<file path="config.mk">
export PLATFORM = asap7
export DESIGN_NAME = csa_pipe_addsub
export DESIGN_NICKNAME = d
export VERILOG_FILES = /design/src/rtl/csa_pkg.sv /design/src/rtl/csa_skip_group.sv /design/src/rtl/csa_pipe_addsub.sv
export SDC_FILE = /design/constraint.sdc
export NUM_CORES = 1
export LEC_CHECK = 0
export BUFFER_PORTS_ARGS = -buffer_cell BUFx2_ASAP7_75t_R
export CAP_MARGIN = 20
export CORE_UTILIZATION = 35
export CORNER = TC
export DETAILED_ROUTE_END_ITERATION = 12
export PLACE_DENSITY = 0.59
export SETUP_SLACK_MARGIN = 10.0
export SYNTH_ARGS = -nofsm -noshare
export SYNTH_HDL_FRONTEND = slang
export SYNTH_SLANG_ARGS = --single-unit
</file>
<file path="constraint.sdc">
# times in ps, capacitances in fF
create_clock -name clk -period 1050 [get_ports clk]
set_clock_uncertainty 20 [all_clocks]
set_input_delay 210 -clock clk [delete_from_list [all_inputs] [get_ports clk]]
set_output_delay 210 -clock clk [all_outputs]
set_load 0.5 [all_outputs]
</file>
<file path="src/rtl/csa_pkg.sv">
// Sizing helpers and parameter legality check shared by the carry-skip adder files.
package csa_pkg;

    // Number of skip groups across the full operand width.
    function automatic int unsigned csa_ngrp(input int unsigned width, input int unsigned group);
        return (group == 32'd0) ? 32'd0 : width / group;
    endfunction

    // Number of result bits owned by each pipeline stage.
    function automatic int unsigned csa_slice(input int unsigned width, input int unsigned stages);
        return (stages == 32'd0) ? 32'd0 : width / stages;
    endfunction

    // True when WIDTH splits evenly into groups and the groups split evenly across stages.
    function automatic bit csa_params_ok(input int unsigned width,
                                         input int unsigned group,
                                         input int unsigned stages);
        if (width == 32'd0 || group == 32'd0 || stages == 32'd0) begin
            return 1'b0;
        end
        if ((width % group) != 32'd0) begin
            return 1'b0;
        end
        if (((width / group) % stages) != 32'd0) begin
            return 1'b0;
        end
        return 1'b1;
    endfunction

endpackage

</file>
<file path="src/rtl/csa_skip_group.sv">
// One carry-skip group: rippled sum bits plus a skip mux on the group carry-out.
module csa_skip_group
    import csa_pkg::*;
#(
    parameter int unsigned GROUP = 4
) (
    input  logic [GROUP-1:0] a,
    input  logic [GROUP-1:0] b,
    input  logic             cin,
    output logic [GROUP-1:0] s,
    output logic             cout,
    output logic             c_msb_in
);

    logic [GROUP-1:0] p;
    logic [GROUP-1:0] g;
    logic             c_ripple;

    assign p = a ^ b;
    assign g = a & b;

    // Ripple through the group; the last loop pass leaves the carry entering the top bit.
    always_comb begin
        logic c;
        c        = cin;
        s        = '0;
        c_msb_in = cin;
        for (int i = 0; i < int'(GROUP); i++) begin
            s[i]     = p[i] ^ c;
            c_msb_in = c;
            c        = g[i] | (p[i] & c);
        end
        c_ripple = c;
    end

    // A fully propagating group passes its carry-in straight through.
    assign cout = (&p) ? cin : c_ripple;

endmodule

</file>
<file path="src/rtl/csa_pipe_addsub.sv">
// Pipelined carry-skip adder/subtractor with valid/ready on both sides.
// Stage k resolves bits [k*SLICE +: SLICE]; operands skew forward, finished slices deskew.
module csa_pipe_addsub
    import csa_pkg::*;
#(
    parameter int unsigned WIDTH  = 32,
    parameter int unsigned GROUP  = 4,
    parameter int unsigned STAGES = 2
) (
    input  logic             clk,
    input  logic             rst_n,
    input  logic             in_valid,
    output logic             in_ready,
    input  logic [WIDTH-1:0] a,
    input  logic [WIDTH-1:0] b,
    input  logic             cin,
    input  logic             sub,
    output logic             out_valid,
    input  logic             out_ready,
    output logic [WIDTH-1:0] sum,
    output logic             cout,
    output logic             ovf,
    output logic             zero
);

    localparam int unsigned NGRP  = csa_ngrp(WIDTH, GROUP);
    localparam int unsigned SLICE = csa_slice(WIDTH, STAGES);
    localparam int unsigned GPS   = NGRP / STAGES;

    // Refuse to elaborate shapes that do not tile evenly.
    if (!csa_params_ok(WIDTH, GROUP, STAGES)) begin : g_param_check
        $error("csa_pipe_addsub: illegal WIDTH/GROUP/STAGES combination");
    end

    logic [WIDTH-1:0]  bx_in;
    logic              c0;
    logic [STAGES-1:0] v;
    logic [STAGES-1:0] adv;

    // Subtraction is a + ~b + 1; cin only matters when adding.
    assign bx_in = sub ? ~b : b;
    assign c0    = sub | cin;

    // A stage may load when some stage at or after it has room, or the sink drains.
    for (genvar k = 0; k < STAGES; k++) begin : g_adv
        assign adv[k] = out_ready | ~(&v[STAGES-1:k]);
    end

    for (genvar k = 0; k < STAGES; k++) begin : g_stage
        localparam int unsigned REM  = WIDTH - (k + 1) * SLICE;
        localparam int unsigned DONE = (k + 1) * SLICE;

        logic [SLICE-1:0] op_a;
        logic [SLICE-1:0] op_b;
        logic [SLICE-1:0] s_slice;
        logic [GPS-1:0]   gmsb;
        logic [DONE-1:0]  sum_nxt;
        logic [DONE-1:0]  sum_r;
        logic             c_in;
        logic             src_v;
        logic             load;
        logic             slice_co;
        logic             v_r;
        logic             c_r;
        logic             unused_msb;

        // Select operands, carry and valid from the ports or the previous stage.
        if (k == 0) begin : g_src
            assign op_a    = a[SLICE-1:0];
            assign op_b    = bx_in[SLICE-1:0];
            assign c_in    = c0;
            assign src_v   = in_valid;
            assign sum_nxt = s_slice;
        end else begin : g_src
            assign op_a    = g_stage[k-1].g_skew.a_r[SLICE-1:0];
            assign op_b    = g_stage[k-1].g_skew.bx_r[SLICE-1:0];
            assign c_in    = g_stage[k-1].c_r;
            assign src_v   = g_stage[k-1].v_r;
            assign sum_nxt = {s_slice, g_stage[k-1].sum_r};
        end

        // Chain this stage's skip groups; each group's carry feeds the next.
        for (genvar j = 0; j < GPS; j++) begin : g_grp
            logic ci;
            logic co;
            if (j == 0) begin : g_ci
                assign ci = c_in;
            end else begin : g_ci
                assign ci = g_grp[j-1].co;
            end
            csa_skip_group #(
                .GROUP    (GROUP)
            ) u_grp (
                .a        (op_a[j*GROUP +: GROUP]),
                .b        (op_b[j*GROUP +: GROUP]),
                .cin      (ci),
                .s        (s_slice[j*GROUP +: GROUP]),
                .cout     (co),
                .c_msb_in (gmsb[j])
            );
        end

        assign slice_co   = g_grp[GPS-1].co;
        assign load       = adv[k] & src_v;
        assign v[k]       = v_r;
        // Only the top group's MSB carry-in is meaningful, and only in the last stage.
        assign unused_msb = ^gmsb;

        // Stage occupancy: refill from upstream whenever this stage advances.
        always_ff @(posedge clk) begin
            if (!rst_n) begin
                v_r <= 1'b0;
            end else if (adv[k]) begin
                v_r <= src_v;
            end
        end

        // Capture this slice's sum and carry alongside the lower slices already resolved.
        always_ff @(posedge clk) begin
            if (!rst_n) begin
                c_r   <= 1'b0;
                sum_r <= '0;
            end else if (load) begin
                c_r   <= slice_co;
                sum_r <= sum_nxt;
            end
        end

        // Carry the not-yet-processed upper operand bits to the next stage.
        if (REM > 0) begin : g_skew
            logic [REM-1:0] a_r;
            logic [REM-1:0] bx_r;
            logic [REM-1:0] a_nxt;
            logic [REM-1:0] bx_nxt;

            if (k == 0) begin : g_up
                assign a_nxt  = a[WIDTH-1:SLICE];
                assign bx_nxt = bx_in[WIDTH-1:SLICE];
            end else begin : g_up
                assign a_nxt  = g_stage[k-1].g_skew.a_r[REM+SLICE-1:SLICE];
                assign bx_nxt = g_stage[k-1].g_skew.bx_r[REM+SLICE-1:SLICE];
            end

            // Operand skew registers.
            always_ff @(posedge clk) begin
                if (!rst_n) begin
                    a_r  <= '0;
                    bx_r <= '0;
                end else if (load) begin
                    a_r  <= a_nxt;
                    bx_r <= bx_nxt;
                end
            end
        end

        // Status flags from the complete result, registered with it in the last stage.
        if (k == STAGES - 1) begin : g_flags
            logic ovf_r;
            logic zero_r;

            always_ff @(posedge clk) begin
                if (!rst_n) begin
                    ovf_r  <= 1'b0;
                    zero_r <= 1'b0;
                end else if (load) begin
                    ovf_r  <= gmsb[GPS-1] ^ slice_co;
                    zero_r <= ~|sum_nxt;
                end
            end
        end
    end

    assign in_ready  = adv[0];
    assign out_valid = v[STAGES-1];
    assign sum       = g_stage[STAGES-1].sum_r;
    assign cout      = g_stage[STAGES-1].c_r;
    assign ovf       = g_stage[STAGES-1].g_flags.ovf_r;
    assign zero      = g_stage[STAGES-1].g_flags.zero_r;

endmodule

</file>
==> results of run 1 <==
-- through the flow --
step	util	hold WS, ps	setup slack [ps]	std cells
floorplan	-	46.3	11.1	483
global placement	0.402	47.0	44.4	655
detailed placement	0.402	50.0	30.9	655
CTS	0.412	49.6	102	670
global route	0.412	51.6	63.6	670
finish	0.412	48.9	111	670
-- synthesized netlist by cell type --
cell	count
INVx1	113
DFFHQNx1	86
OA211x2	83
NAND2x1	50
FAx1	32
XOR2x2	32
AO21x1	29
BUFx2	25
AND4x1	6
BUFx3	6
OR3x1	4
AND5x1	3
BUFx6f	3
NOR2x1	2
OA21x2	2
OR2x2	2
AND3x1	1
AO32x1	1
NAND2x2	1
OR3x2	1
XNOR2x2	1
-- worst min-delay path: stages, from the launching register on --
cell      delay (ps)
DFFHQNx1          51
INVx1             11
AO32x1            23
-- logic make-up (layout without fill, tap and decap cells) --
| family | after synthesis | in the layout | share of synthesized area |
|---|---|---|---|
| xor gates and xnor gates | 33 | 33 | 0.0833 |
| adders and majority gates | 32 | 32 | 0.103 |
| buffers and inverters | 147 | 236 | 0.122 |
| AOI/OAI and AO/OA | 115 | 115 | 0.197 |
| and+or+nand+nor | 70 | 70 | 0.100 |
| DFF | 86 | 86 | 0.395 |
-- worst max-delay path by stage --
| stage | endpoint | slack (ps) | from | cells past startpoint |
|---|---|---|---|---|
| after floorplan | g_stage[0].sum_r[15]$_SDFFE_PN0P_ | 11 | sub | 35 |
| after global placement | g_stage[0].sum_r[15]$_SDFFE_PN0P_ | 44 | sub | 33 |
| after detailed placement | g_stage[0].sum_r[15]$_SDFFE_PN0P_ | 31 | sub | 33 |
| after CTS | g_stage[0].sum_r[15]$_SDFFE_PN0P_ | 102 | sub | 33 |
| after global routing | g_stage[0].sum_r[15]$_SDFFE_PN0P_ | 64 | sub | 33 |
| final | g_stage[0].sum_r[15]$_SDFFE_PN0P_ | 111 | sub | 33 |
-- layer usage --
layer	wire, um	up-vias	track usage
M1	-	1638	-
M2	525	2225	0.147
M3	558	190	0.118
M4	81	77	0.0187
M5	91	0	0.0363
M6	0	0	0
M7	0	-	0
-- report_power, final --
part           switching [mW]  total [mW]  internal [mW]
registers             0.00470       0.111          0.107
logic                  0.0294      0.0610         0.0316
clock network          0.0344      0.0630         0.0285
total                  0.0685       0.235          0.167
-- area by class of cell --
type                       instances  area, um2
multi-input combinational        250       30.7
tap                               98       2.86
inverter                         113       4.94
fill                             895        105
clock inverter                     4      0.335
sequential                        86       25.1
clock buffer                      11       1.47
timing repair buffer             108       7.90
-- sequential cells by signal (all words and copies together) (netlist names) --
| register | flops |
|---|---|
| g_stage.g_skew.a_r | 16 |
| zero | 1 |
| out_valid | 1 |
| g_stage.v_r | 1 |
| cout | 1 |
| sum | 32 |
| g_stage.g_skew.bx_r | 16 |
| g_stage.c_r | 1 |
| ovf | 1 |
| g_stage.sum_r | 16 |
==> reports/summary.log, run 1 <==
qor: timing.max_slew.worst_pin.slew 287 ps
qor: power_and_ir_drop.total_power 235 uW
qor: setup_path.crit_arrival 968 ps
qor: timing.totalNegativeSetupSlack 0 ps
qor: hold_path.min_path_cells 2
qor: power_and_ir_drop.p_leak 56.9 nW
qor: yosys.ys_warn_count 1
qor: layout.design.final.nets 670
qor: setup_path.startpoint_type_of_the_worst_setup_path input pin
qor: layout.n_antenna_cell 0
qor: timing.post-route-period-util 0.894
qor: clock_network.worstSkewPairLatency 65 ps
qor: timing.hold_violations_final 0
qor: yosys.synth.cell_area 63.5 um2
qor: power_and_ir_drop.pwr_density_cell 3210 nW/um2
qor: power_and_ir_drop.vdd_ir_drop_max 708 uV
qor: setup_path.worstRegToRegCells 35
qor: place.placedInstanceArea 71.5 um2
qor: grt.largest_net_degree_at_the_start_of_global_routing 88
qor: place.gp_routability_congestion 0.538
qor: grt.gr-usage-all-layers 0.0647
qor: place.hpwl_detailed 948 um
qor: setup_path.endpoint_kind flop
qor: drt.drt_pre_antenna_iters 3
qor: yosys.ys_top_cells_by_area DFFHQNx1 39%, OA211x2 15%, FAx1 10%
qor: timing.max_slew_margin 0.104
qor: yosys.post_synth.cell_area_avg 0.132 um2
qor: yosys.yosysTopAreaCellShare 0.395
qor: floorplan.core_box_area 178 um2
qor: setup_path.critical_path.max_fanout 4
qor: setup_path.reg2reg_end zero$_SDFFE_PN0P_
qor: hold_path.hold_start zero$_SDFFE_PN0P_
qor: floorplan.die_area 239 um2
qor: setup_path.rr_startpoint g_stage[0].g_skew.a_r[0]$_SDFFE_PN0P_
qor: floorplan.die_y 15.5 um
qor: yosys.mappedNetlistNets 585
qor: drt.num_vias 4130
qor: yosys.seq_area_frac_synth 0.395
qor: timing.finalSetupViolations 0
qor: timing.achievable-frequency 1070 MHz
qor: setup_path.worst-r2r-setup-slack 167 ps
qor: drt.count_of_antenna_violating_nets_left_after_detailed_routing 0
qor: clock_network.cts_inserted_buffers 9
qor: clock_network.cts-root-buf BUFx4
qor: layout.finalInstanceArea 73.3 um2
qor: job.drv_cap 0
qor: setup_path.critical_path.n_buffers_inverters 15
qor: clock_network.cts.sink_count 86
qor: timing.post-route-min-period 939 ps
qor: yosys.ys_types 21
qor: setup_path.cpPeakStageDelay 43 ps
qor: grt.grt_first_pass_wirelength 1980 um
qor: timing.grt_setup_unrepaired no
qor: yosys.netlist_instances 483
qor: setup_path.crit_path_top_delay_cell FAx1
qor: setup_path.critical_path.most_common_cell FAx1
qor: yosys.yosysTopAreaCell DFFHQNx1
qor: clock_network.cts_hold_buffers 0
qor: grt.grt_overflow 0
qor: clock_network.clk_path_buf_depth 2
qor: floorplan.num_rows 49
qor: layout.drive_above_1_share 0.428
qor: grt.via_count_of_the_first_global_routing_pass 4042
qor: yosys.synth-seq-cells 86
qor: drt.viasPerCell 6.16
qor: clock_network.cts.htree.levels 3
qor: setup_path.cp.required 1079 ps
qor: outcome.outcome complete, no violations
qor: layout.mostFrequentLayoutCell INVx1
qor: place.port_buffers 106
qor: drt.drcViolationCount 0
qor: layout.final_cell_mix 113 x INVx1, 106 x BUFx2, 86 x DFFHQNx1
qor: drt.routed_wirelength 1260 um
qor: timing.count_of_final_max_slew_check_failures 0
qor: floorplan.die_w 15.5 um
qor: layout.syn2layout_area_growth 15.4%
qor: clock_network.clk_pin_slew 25 ps
qor: drt.average_wire_per_cell_in_the_routed_design 1.88 um
qor: clock_network.postCtsResizedCells 0
qor: clock_network.postCtsSetupRepairBufs 0
qor: drt.drtIter0Drc 133
qor: setup_path.timing_worst_setup_path_type in -> reg
qor: setup_path.path_delay_family adder cells
qor: floorplan.starting_density_of_the_core 0.357
qor: hold_path.hold_path_class reg -> reg
qor: clock_network.cts_tree built
qor: hold_path.hold_path_end zero$_SDFFE_PN0P_
qor: floorplan.ioPinCount 107
Note: power is estimated with default switching activity, not from simulation.
==> run 2, diff against run 1 <==
--- a/config.mk
+++ b/config.mk
@@ -14,4 +14,6 @@
 export SETUP_SLACK_MARGIN = 10.0
 export SYNTH_ARGS = -nofsm -noshare
 export SYNTH_HDL_FRONTEND = slang
+export SYNTH_HIERARCHICAL = 1
+export SYNTH_MINIMUM_KEEP_SIZE = 0
 export SYNTH_SLANG_ARGS = --single-unit
==> reports/summary.log, run 2 <==
qor: yosys.synth.cell_area 66.8 um2
qor: yosys.netlist_instances 515
qor: layout.multi_input_area 30.9 um2
qor: yosys.ys_warn_count 40
qor: timing.max_slew_margin 0.207
qor: floorplan.ioPinCount 107
qor: layout.drive_above_1_share 0.514
qor: floorplan.die_area 250 um2
qor: timing.count_of_final_max_slew_check_failures 0
qor: grt.grt_overflow 0
qor: clock_network.cts_tree built
qor: clock_network.cts.htree.levels 3
qor: drt.count_of_antenna_violating_nets_left_after_detailed_routing 0
qor: layout.final_core_occ 0.411
qor: place.placedInstanceArea 74.9 um2
qor: setup_path.rr_startpoint g_stage[0].g_skew.bx_r[0]$_SDFFE_PN0P_
qor: clock_network.cts_inserted_buffers 9
qor: power_and_ir_drop.p_leak 61.4 nW
qor: setup_path.cpPeakStageDelay 61 ps
qor: yosys.mappedNetlistNets 617
qor: grt.largest_net_degree_at_the_start_of_global_routing 87
qor: clock_network.clk_path_buf_depth 2
qor: layout.final_cell_mix 108 x BUFx2, 86 x DFFHQNx1, 83 x OA211x2
qor: yosys.synth-seq-cells 86
qor: power_and_ir_drop.pwr_density_cell 3110 nW/um2
qor: clock_network.postCtsSetupRepairBufs 0
qor: setup_path.reg2reg_end zero$_SDFFE_PN0P_
qor: setup_path.worstRegToRegCells 36
qor: layout.largest_reg_flops 32
qor: clock_network.cts-root-buf BUFx4
qor: layout.layoutNonFillerInstCount 703
qor: floorplan.die_y 15.8 um
qor: drt.viasPerCell 6.27
qor: timing.achievable-frequency 997 MHz
qor: yosys.yosysTopAreaCellShare 0.375
qor: setup_path.crit_arrival 1033 ps
qor: drt.drt_pre_antenna_iters 4
qor: timing.max_slew.worst_pin.slew 254 ps
qor: drt.num_vias 4408
qor: setup_path.worst-r2r-setup-slack 137 ps
qor: setup_path.endpoint_kind flop
qor: grt.via_count_of_the_first_global_routing_pass 4229
qor: layout.n_antenna_cell 0
qor: clock_network.clk_pin_slew 26 ps
qor: power_and_ir_drop.vdd_ir_drop_max 754 uV
qor: layout.finalInstanceArea 76.4 um2
qor: grt.grt_first_pass_wirelength 2020 um
qor: hold_path.hold_path_class reg -> reg
qor: timing.finalSetupViolations 0
qor: yosys.postSynth.asyncResetShare 0
qor: yosys.ys_top_cells_by_area DFFHQNx1 38%, OA211x2 14%, FAx1 9.8%
qor: hold_path.min_path_cells 2
qor: drt.routed_wirelength 1280 um
qor: floorplan.num_rows 50
qor: place.post-place-cells 687
qor: timing.post-route-period-util 0.955
qor: clock_network.worstSkewPairLatency 65 ps
qor: clock_network.cts_hold_buffers 0
qor: yosys.seq_area_frac_synth 0.375
qor: layout.final.fill_count 976
qor: setup_path.critical_path.max_fanout 15
qor: clock_network.postCtsResizedCells 0
qor: yosys.synthTopCellsByCount 86 x DFFHQNx1, 83 x OA211x2, 77 x INVx1, 64 x INVx3, 38 x AO21x1
qor: layout.syn2layout_area_growth 14.3%
qor: drt.drtIter0Drc 109
qor: outcome.outcome complete, no violations
qor: timing.hold_violations_final 0
qor: yosys.yosysTopAreaCell DFFHQNx1
qor: floorplan.die_w 15.8 um
qor: yosys.yosys_most_used_dff DFFHQNx1
qor: timing.grt_setup_unrepaired no
qor: setup_path.startpoint_type_of_the_worst_setup_path input pin
qor: layout.mostFrequentLayoutCell BUFx2
qor: place.hpwl_detailed 972 um
qor: yosys.synthMostInstantiatedCell DFFHQNx1
qor: yosys.post_synth.cell_area_avg 0.130 um2
qor: drt.drcViolationCount 0
qor: setup_path.crit_path_top_delay_cell FAx1
qor: floorplan.core_box_area 186 um2
qor: floorplan.starting_density_of_the_core 0.359
qor: job.drv_cap 0
qor: grt.gr-usage-all-layers 0.0636
qor: setup_path.cp.required 1080 ps
qor: clock_network.cts.sink_count 86
qor: place.gp_routability_congestion 0.579
qor: hold_path.hold_path_end zero$_SDFFE_PN0P_
qor: drt.average_wire_per_cell_in_the_routed_design 1.82 um
qor: place.port_buffers 106
qor: hold_path.hold_start zero$_SDFFE_PN0P_
qor: layout.design.final.nets 700
qor: layout.layout.area.seq 25.1 um2
qor: yosys.ys_types 24
qor: timing.post-route-min-period 1003 ps
qor: timing.final.hold.worst_slack 46.5 ps
qor: setup_path.timing_worst_setup_path_type in -> reg
run 2: changes by cell type in the layout (fill, tap and decap cells not counted), sizes merged, moves of 2 or more:
cell | before | now
AND5 | 3 | 1
AO21 | 29 | 38
AND4 | 6 | 1
NAND2 | 51 | 23
INV | 117 | 146
OR4 | 0 | 5
OR3 | 5 | 26
run 2: cell families (layout without fill, tap and decap cells):
| family | after synthesis | in the layout | synth area share |
|---|---|---|---|
| buf+inv | 178 | 266 | 0.162 |
| flops | 86 | 86 | 0.375 |
| compound gates | 124 | 124 | 0.200 |
| simple gates | 62 | 62 | 0.0856 |
| xor+xnor | 33 | 33 | 0.0792 |
| fa+ha+maj | 32 | 32 | 0.0978 |
run 2: how the worst max path moves through the flow:
stage | start | end | slack (ps) | depth (start not counted)
after floorplan | sub | g_stage[0].sum_r[15]$_SDFFE_PN0P_ | -27 | 37
final | sub | g_stage[0].sum_r[15]$_SDFFE_PN0P_ | 47 | 34
after global placement | sub | g_stage[0].sum_r[15]$_SDFFE_PN0P_ | -23 | 34
after detailed placement | sub | g_stage[0].sum_r[15]$_SDFFE_PN0P_ | -32 | 34
after CTS | sub | g_stage[0].sum_r[15]$_SDFFE_PN0P_ | 39 | 34
after global routing | sub | g_stage[0].sum_r[15]$_SDFFE_PN0P_ | 16 | 34
run 2: metrics by stage:
stage / setup TNS [ps] / power, mW / setup slack [ps]
after floorplan: -27.5 / 0.175 / -27.5
after global placement: -23.2 / 0.188 / -23.2
after detailed placement: -32.0 / 0.188 / -32.0
after CTS: 0 / 0.239 / 39.2
after global routing: 0 / 0.246 / 15.8
final: 0 / 0.238 / 47.3
run 2: layout make-up:
class / count / area share
Multi-Input combinational cell: 251 / 0.404
Sequential cell: 86 / 0.328
Clock inverter: 5 / 0.00554
Timing Repair Buffer: 109 / 0.105
Clock buffer: 11 / 0.0139
Inverter: 141 / 0.105
Tap cell: 100 / 0.0382
run 2: power by group:
part / internal (mW) / switching (mW) / total (mW)
sequential: 0.107 / 0.00405 / 0.111
combinational: 0.0363 / 0.0367 / 0.0730
clock: 0.0197 / 0.0345 / 0.0542
run 2: routing by layer:
layer | vias up | track usage | wire (um)
M1 | 1725 | - | -
M2 | 2326 | 0.145 | 508
M3 | 274 | 0.117 | 574
M4 | 83 | 0.0204 | 111
M5 | 0 | 0.0304 | 82
M6 | 0 | 0 | 0
M7 | - | 0 | 0
run 2: critical path, delay by kind of cell:
family	cells	cell delay, ps
buffers and inverters	17	249
xor gates and xnor gates	1	40
adders and majority gates	15	502
AOI/OAI and AO/OA	1	26
==> run 3, diff against run 2 <==
--- a/config.mk
+++ b/config.mk
@@ -5,12 +5,13 @@
 export SDC_FILE = /design/constraint.sdc
 export NUM_CORES = 1
 export LEC_CHECK = 0
+export ABC_AREA = 1
 export BUFFER_PORTS_ARGS = -buffer_cell BUFx2_ASAP7_75t_R
 export CAP_MARGIN = 20
 export CORE_UTILIZATION = 35
 export CORNER = TC
 export DETAILED_ROUTE_END_ITERATION = 12
-export PLACE_DENSITY = 0.59
+export PLACE_DENSITY = 0.58
 export SETUP_SLACK_MARGIN = 10.0
 export SYNTH_ARGS = -nofsm -noshare
 export SYNTH_HDL_FRONTEND = slang
==> reports/summary.log, run 3 <==
qor: clock_network.postCtsSetupRepairBufs 0
qor: floorplan.die_w 16.0 um
qor: yosys.yosys_most_used_dff DFFHQNx1
qor: timing.hold_violations_final 0
qor: setup_path.worst-r2r-setup-slack 124 ps
qor: clock_network.clk_pin_slew 24 ps
qor: floorplan.core_box_area 192 um2
qor: yosys.yosysTopAreaCellShare 0.366
qor: yosys.postSynth.asyncResetShare 0
qor: layout.multi_input_area 32.5 um2
qor: clock_network.cts_inserted_buffers 9
qor: drt.drtIter0Drc 84
qor: place.port_buffers 106
qor: hold_path.hold_path_class reg -> reg
qor: timing.achievable-frequency 1020 MHz
qor: job.drv_cap 0
qor: clock_network.clk_path_buf_depth 2
qor: timing.max_slew_margin 0.207
qor: floorplan.num_rows 51
qor: yosys.mappedNetlistNets 630
qor: layout.finalInstanceArea 78.2 um2
qor: power_and_ir_drop.vdd_ir_drop_max 757 uV
qor: layout.final.fill_count 1004
qor: drt.drcViolationCount 0
qor: yosys.synth.cell_area 68.5 um2
qor: yosys.synth-seq-cells 86
qor: place.gp_routability_congestion 0.531
qor: floorplan.die_area 256 um2
qor: clock_network.cts-root-buf BUFx4
qor: timing.finalSetupViolations 0
qor: timing.count_of_final_max_slew_check_failures 0
qor: layout.mostFrequentLayoutCell BUFx2
qor: grt.largest_net_degree_at_the_start_of_global_routing 72
qor: yosys.ys_types 24
qor: layout.syn2layout_area_growth 14.1%
qor: setup_path.endpoint_kind flop
qor: layout.layout.area.seq 25.1 um2
qor: clock_network.cts_hold_buffers 0
qor: timing.grt_setup_unrepaired no
qor: yosys.synthMostInstantiatedCell OA21x2
qor: timing.post-route-period-util 0.930
qor: yosys.post_synth.cell_area_avg 0.130 um2
qor: clock_network.cts.htree.levels 3
qor: timing.post-route-min-period 977 ps
qor: setup_path.startpoint_type_of_the_worst_setup_path input pin
qor: floorplan.starting_density_of_the_core 0.357
qor: yosys.yosysTopAreaCell DFFHQNx1
qor: power_and_ir_drop.p_leak 63.5 nW
qor: yosys.netlist_instances 528
qor: layout.design.final.nets 721
qor: setup_path.cp.required 1081 ps
qor: grt.grt_first_pass_wirelength 2100 um
qor: clock_network.worstSkewPairLatency 64 ps
qor: place.placedInstanceArea 76.7 um2
qor: drt.average_wire_per_cell_in_the_routed_design 1.75 um
qor: yosys.ys_warn_count 40
qor: layout.final_cell_mix 108 x BUFx2, 106 x OA21x2, 86 x DFFHQNx1
qor: yosys.seq_area_frac_synth 0.366
qor: drt.routed_wirelength 1270 um
qor: grt.grt_overflow 0
qor: drt.viasPerCell 5.79
qor: outcome.outcome complete, no violations
qor: yosys.ys_top_cells_by_area DFFHQNx1 37%, OA21x2 16%, FAx1 9.5%
qor: layout.n_antenna_cell 0
qor: clock_network.cts.sink_count 86
qor: drt.num_vias 4203
qor: timing.max_slew.worst_pin.slew 254 ps
qor: setup_path.critical_path.max_fanout 4
qor: yosys.synthTopCellsByCount 106 x OA21x2, 86 x DFFHQNx1, 79 x INVx1, 64 x INVx3
qor: setup_path.timing_worst_setup_path_type in -> reg
qor: floorplan.die_y 16.0 um
qor: place.hpwl_detailed 985 um
qor: clock_network.cts_tree built
qor: drt.count_of_antenna_violating_nets_left_after_detailed_routing 0
qor: drt.drt_pre_antenna_iters 2
qor: layout.largest_reg_flops 32
qor: setup_path.crit_path_top_delay_cell FAx1
qor: grt.gr-usage-all-layers 0.0640
qor: layout.drive_above_1_share 0.567
qor: clock_network.postCtsResizedCells 0
qor: grt.via_count_of_the_first_global_routing_pass 4401
qor: layout.final_core_occ 0.408
qor: setup_path.crit_arrival 1008 ps
qor: setup_path.cpPeakStageDelay 63 ps
qor: floorplan.ioPinCount 107
qor: power_and_ir_drop.pwr_density_cell 3120 nW/um2
-- run 3: cell types whose count changed in the layout (fill, tap and decap cells not counted), moves of 8 or more --
cell	change
NOR2x1	+9
AO21x1	-24
NAND2x1	+8
OA211x2	-67
OA21x2	+104
AOI21x1	+15
OR3x1	-25
-- run 3: cells by family (layout without fill, tap and decap cells) --
family                     after synthesis  count (layout)  share of synthesized area
DFF                                     86              86                      0.366
AOI/OAI and AO/OA                      153             153                      0.233
xor gates and xnor gates                33              33                     0.0772
and+or+nand+nor                         51              51                     0.0689
buffers and inverters                  173             269                      0.160
adders and majority gates               32              32                     0.0953
-- run 3: path summary, 6_finish.rpt --
check | from | end | depth (start not counted)
setup reg to reg | g_stage[0].g_skew.bx_r[0]$_SDFFE_PN0P_ | zero$_SDFFE_PN0P_ | 40
hold reg to reg | sum[0]$_SDFFE_PN0P_ | sum[0]$_SDFFE_PN0P_ | 1
setup / recovery | sub | g_stage[0].sum_r[15]$_SDFFE_PN0P_ | 35
hold / removal | sum[0]$_SDFFE_PN0P_ | sum[0]$_SDFFE_PN0P_ | 1
-- run 3: final cells by class --
type	instances	share of cell area
inverter	144	0.105
timing repair buffer	109	0.102
multi-input combinational	269	0.415
clock inverter	3	0.00280
sequential	86	0.321
clock buffer	13	0.0166
tap	102	0.0380
-- run 3: critical path: cells and delay by family --
kind	cells	cell delay, ps
adders and majority gates	16	518
AOI/OAI and AO/OA	1	26
xor gates and xnor gates	1	32
buffers and inverters	17	217
-- run 3: power by group --
| group | internal (mW) | switching [mW] | total (mW) |
|---|---|---|---|
| sequential | 0.107 | 0.00471 | 0.111 |
| clock | 0.0219 | 0.0323 | 0.0542 |
| combinational | 0.0382 | 0.0398 | 0.0781 |
-- run 3: per-stage QoR --
step	setup slack (ps)	TNS (ps)	hold slack (ps)	total power, mW	instances
6_report	73.1	0	32.7	0.244	726
5_1_grt	41.1	0	34.6	0.253	726
3_3_place_gp	1.51	0	33.0	0.194	710
4_1_cts	67.6	0	33.1	0.246	726
2_1_floorplan	-18.3	-18.3	31.4	0.181	528
3_5_place_dp	-4.77	-4.77	33.4	0.194	710
-- run 3: metal layers --
layer	vias up	share of wire	track usage	wire (um)
M7	-	0	0	0
M6	0	0	0	0
M5	0	0.060	0.0297	76
M4	70	0.070	0.0248	89
M3	186	0.44	0.118	561
M2	2243	0.43	0.143	543
M1	1704	-	-	-
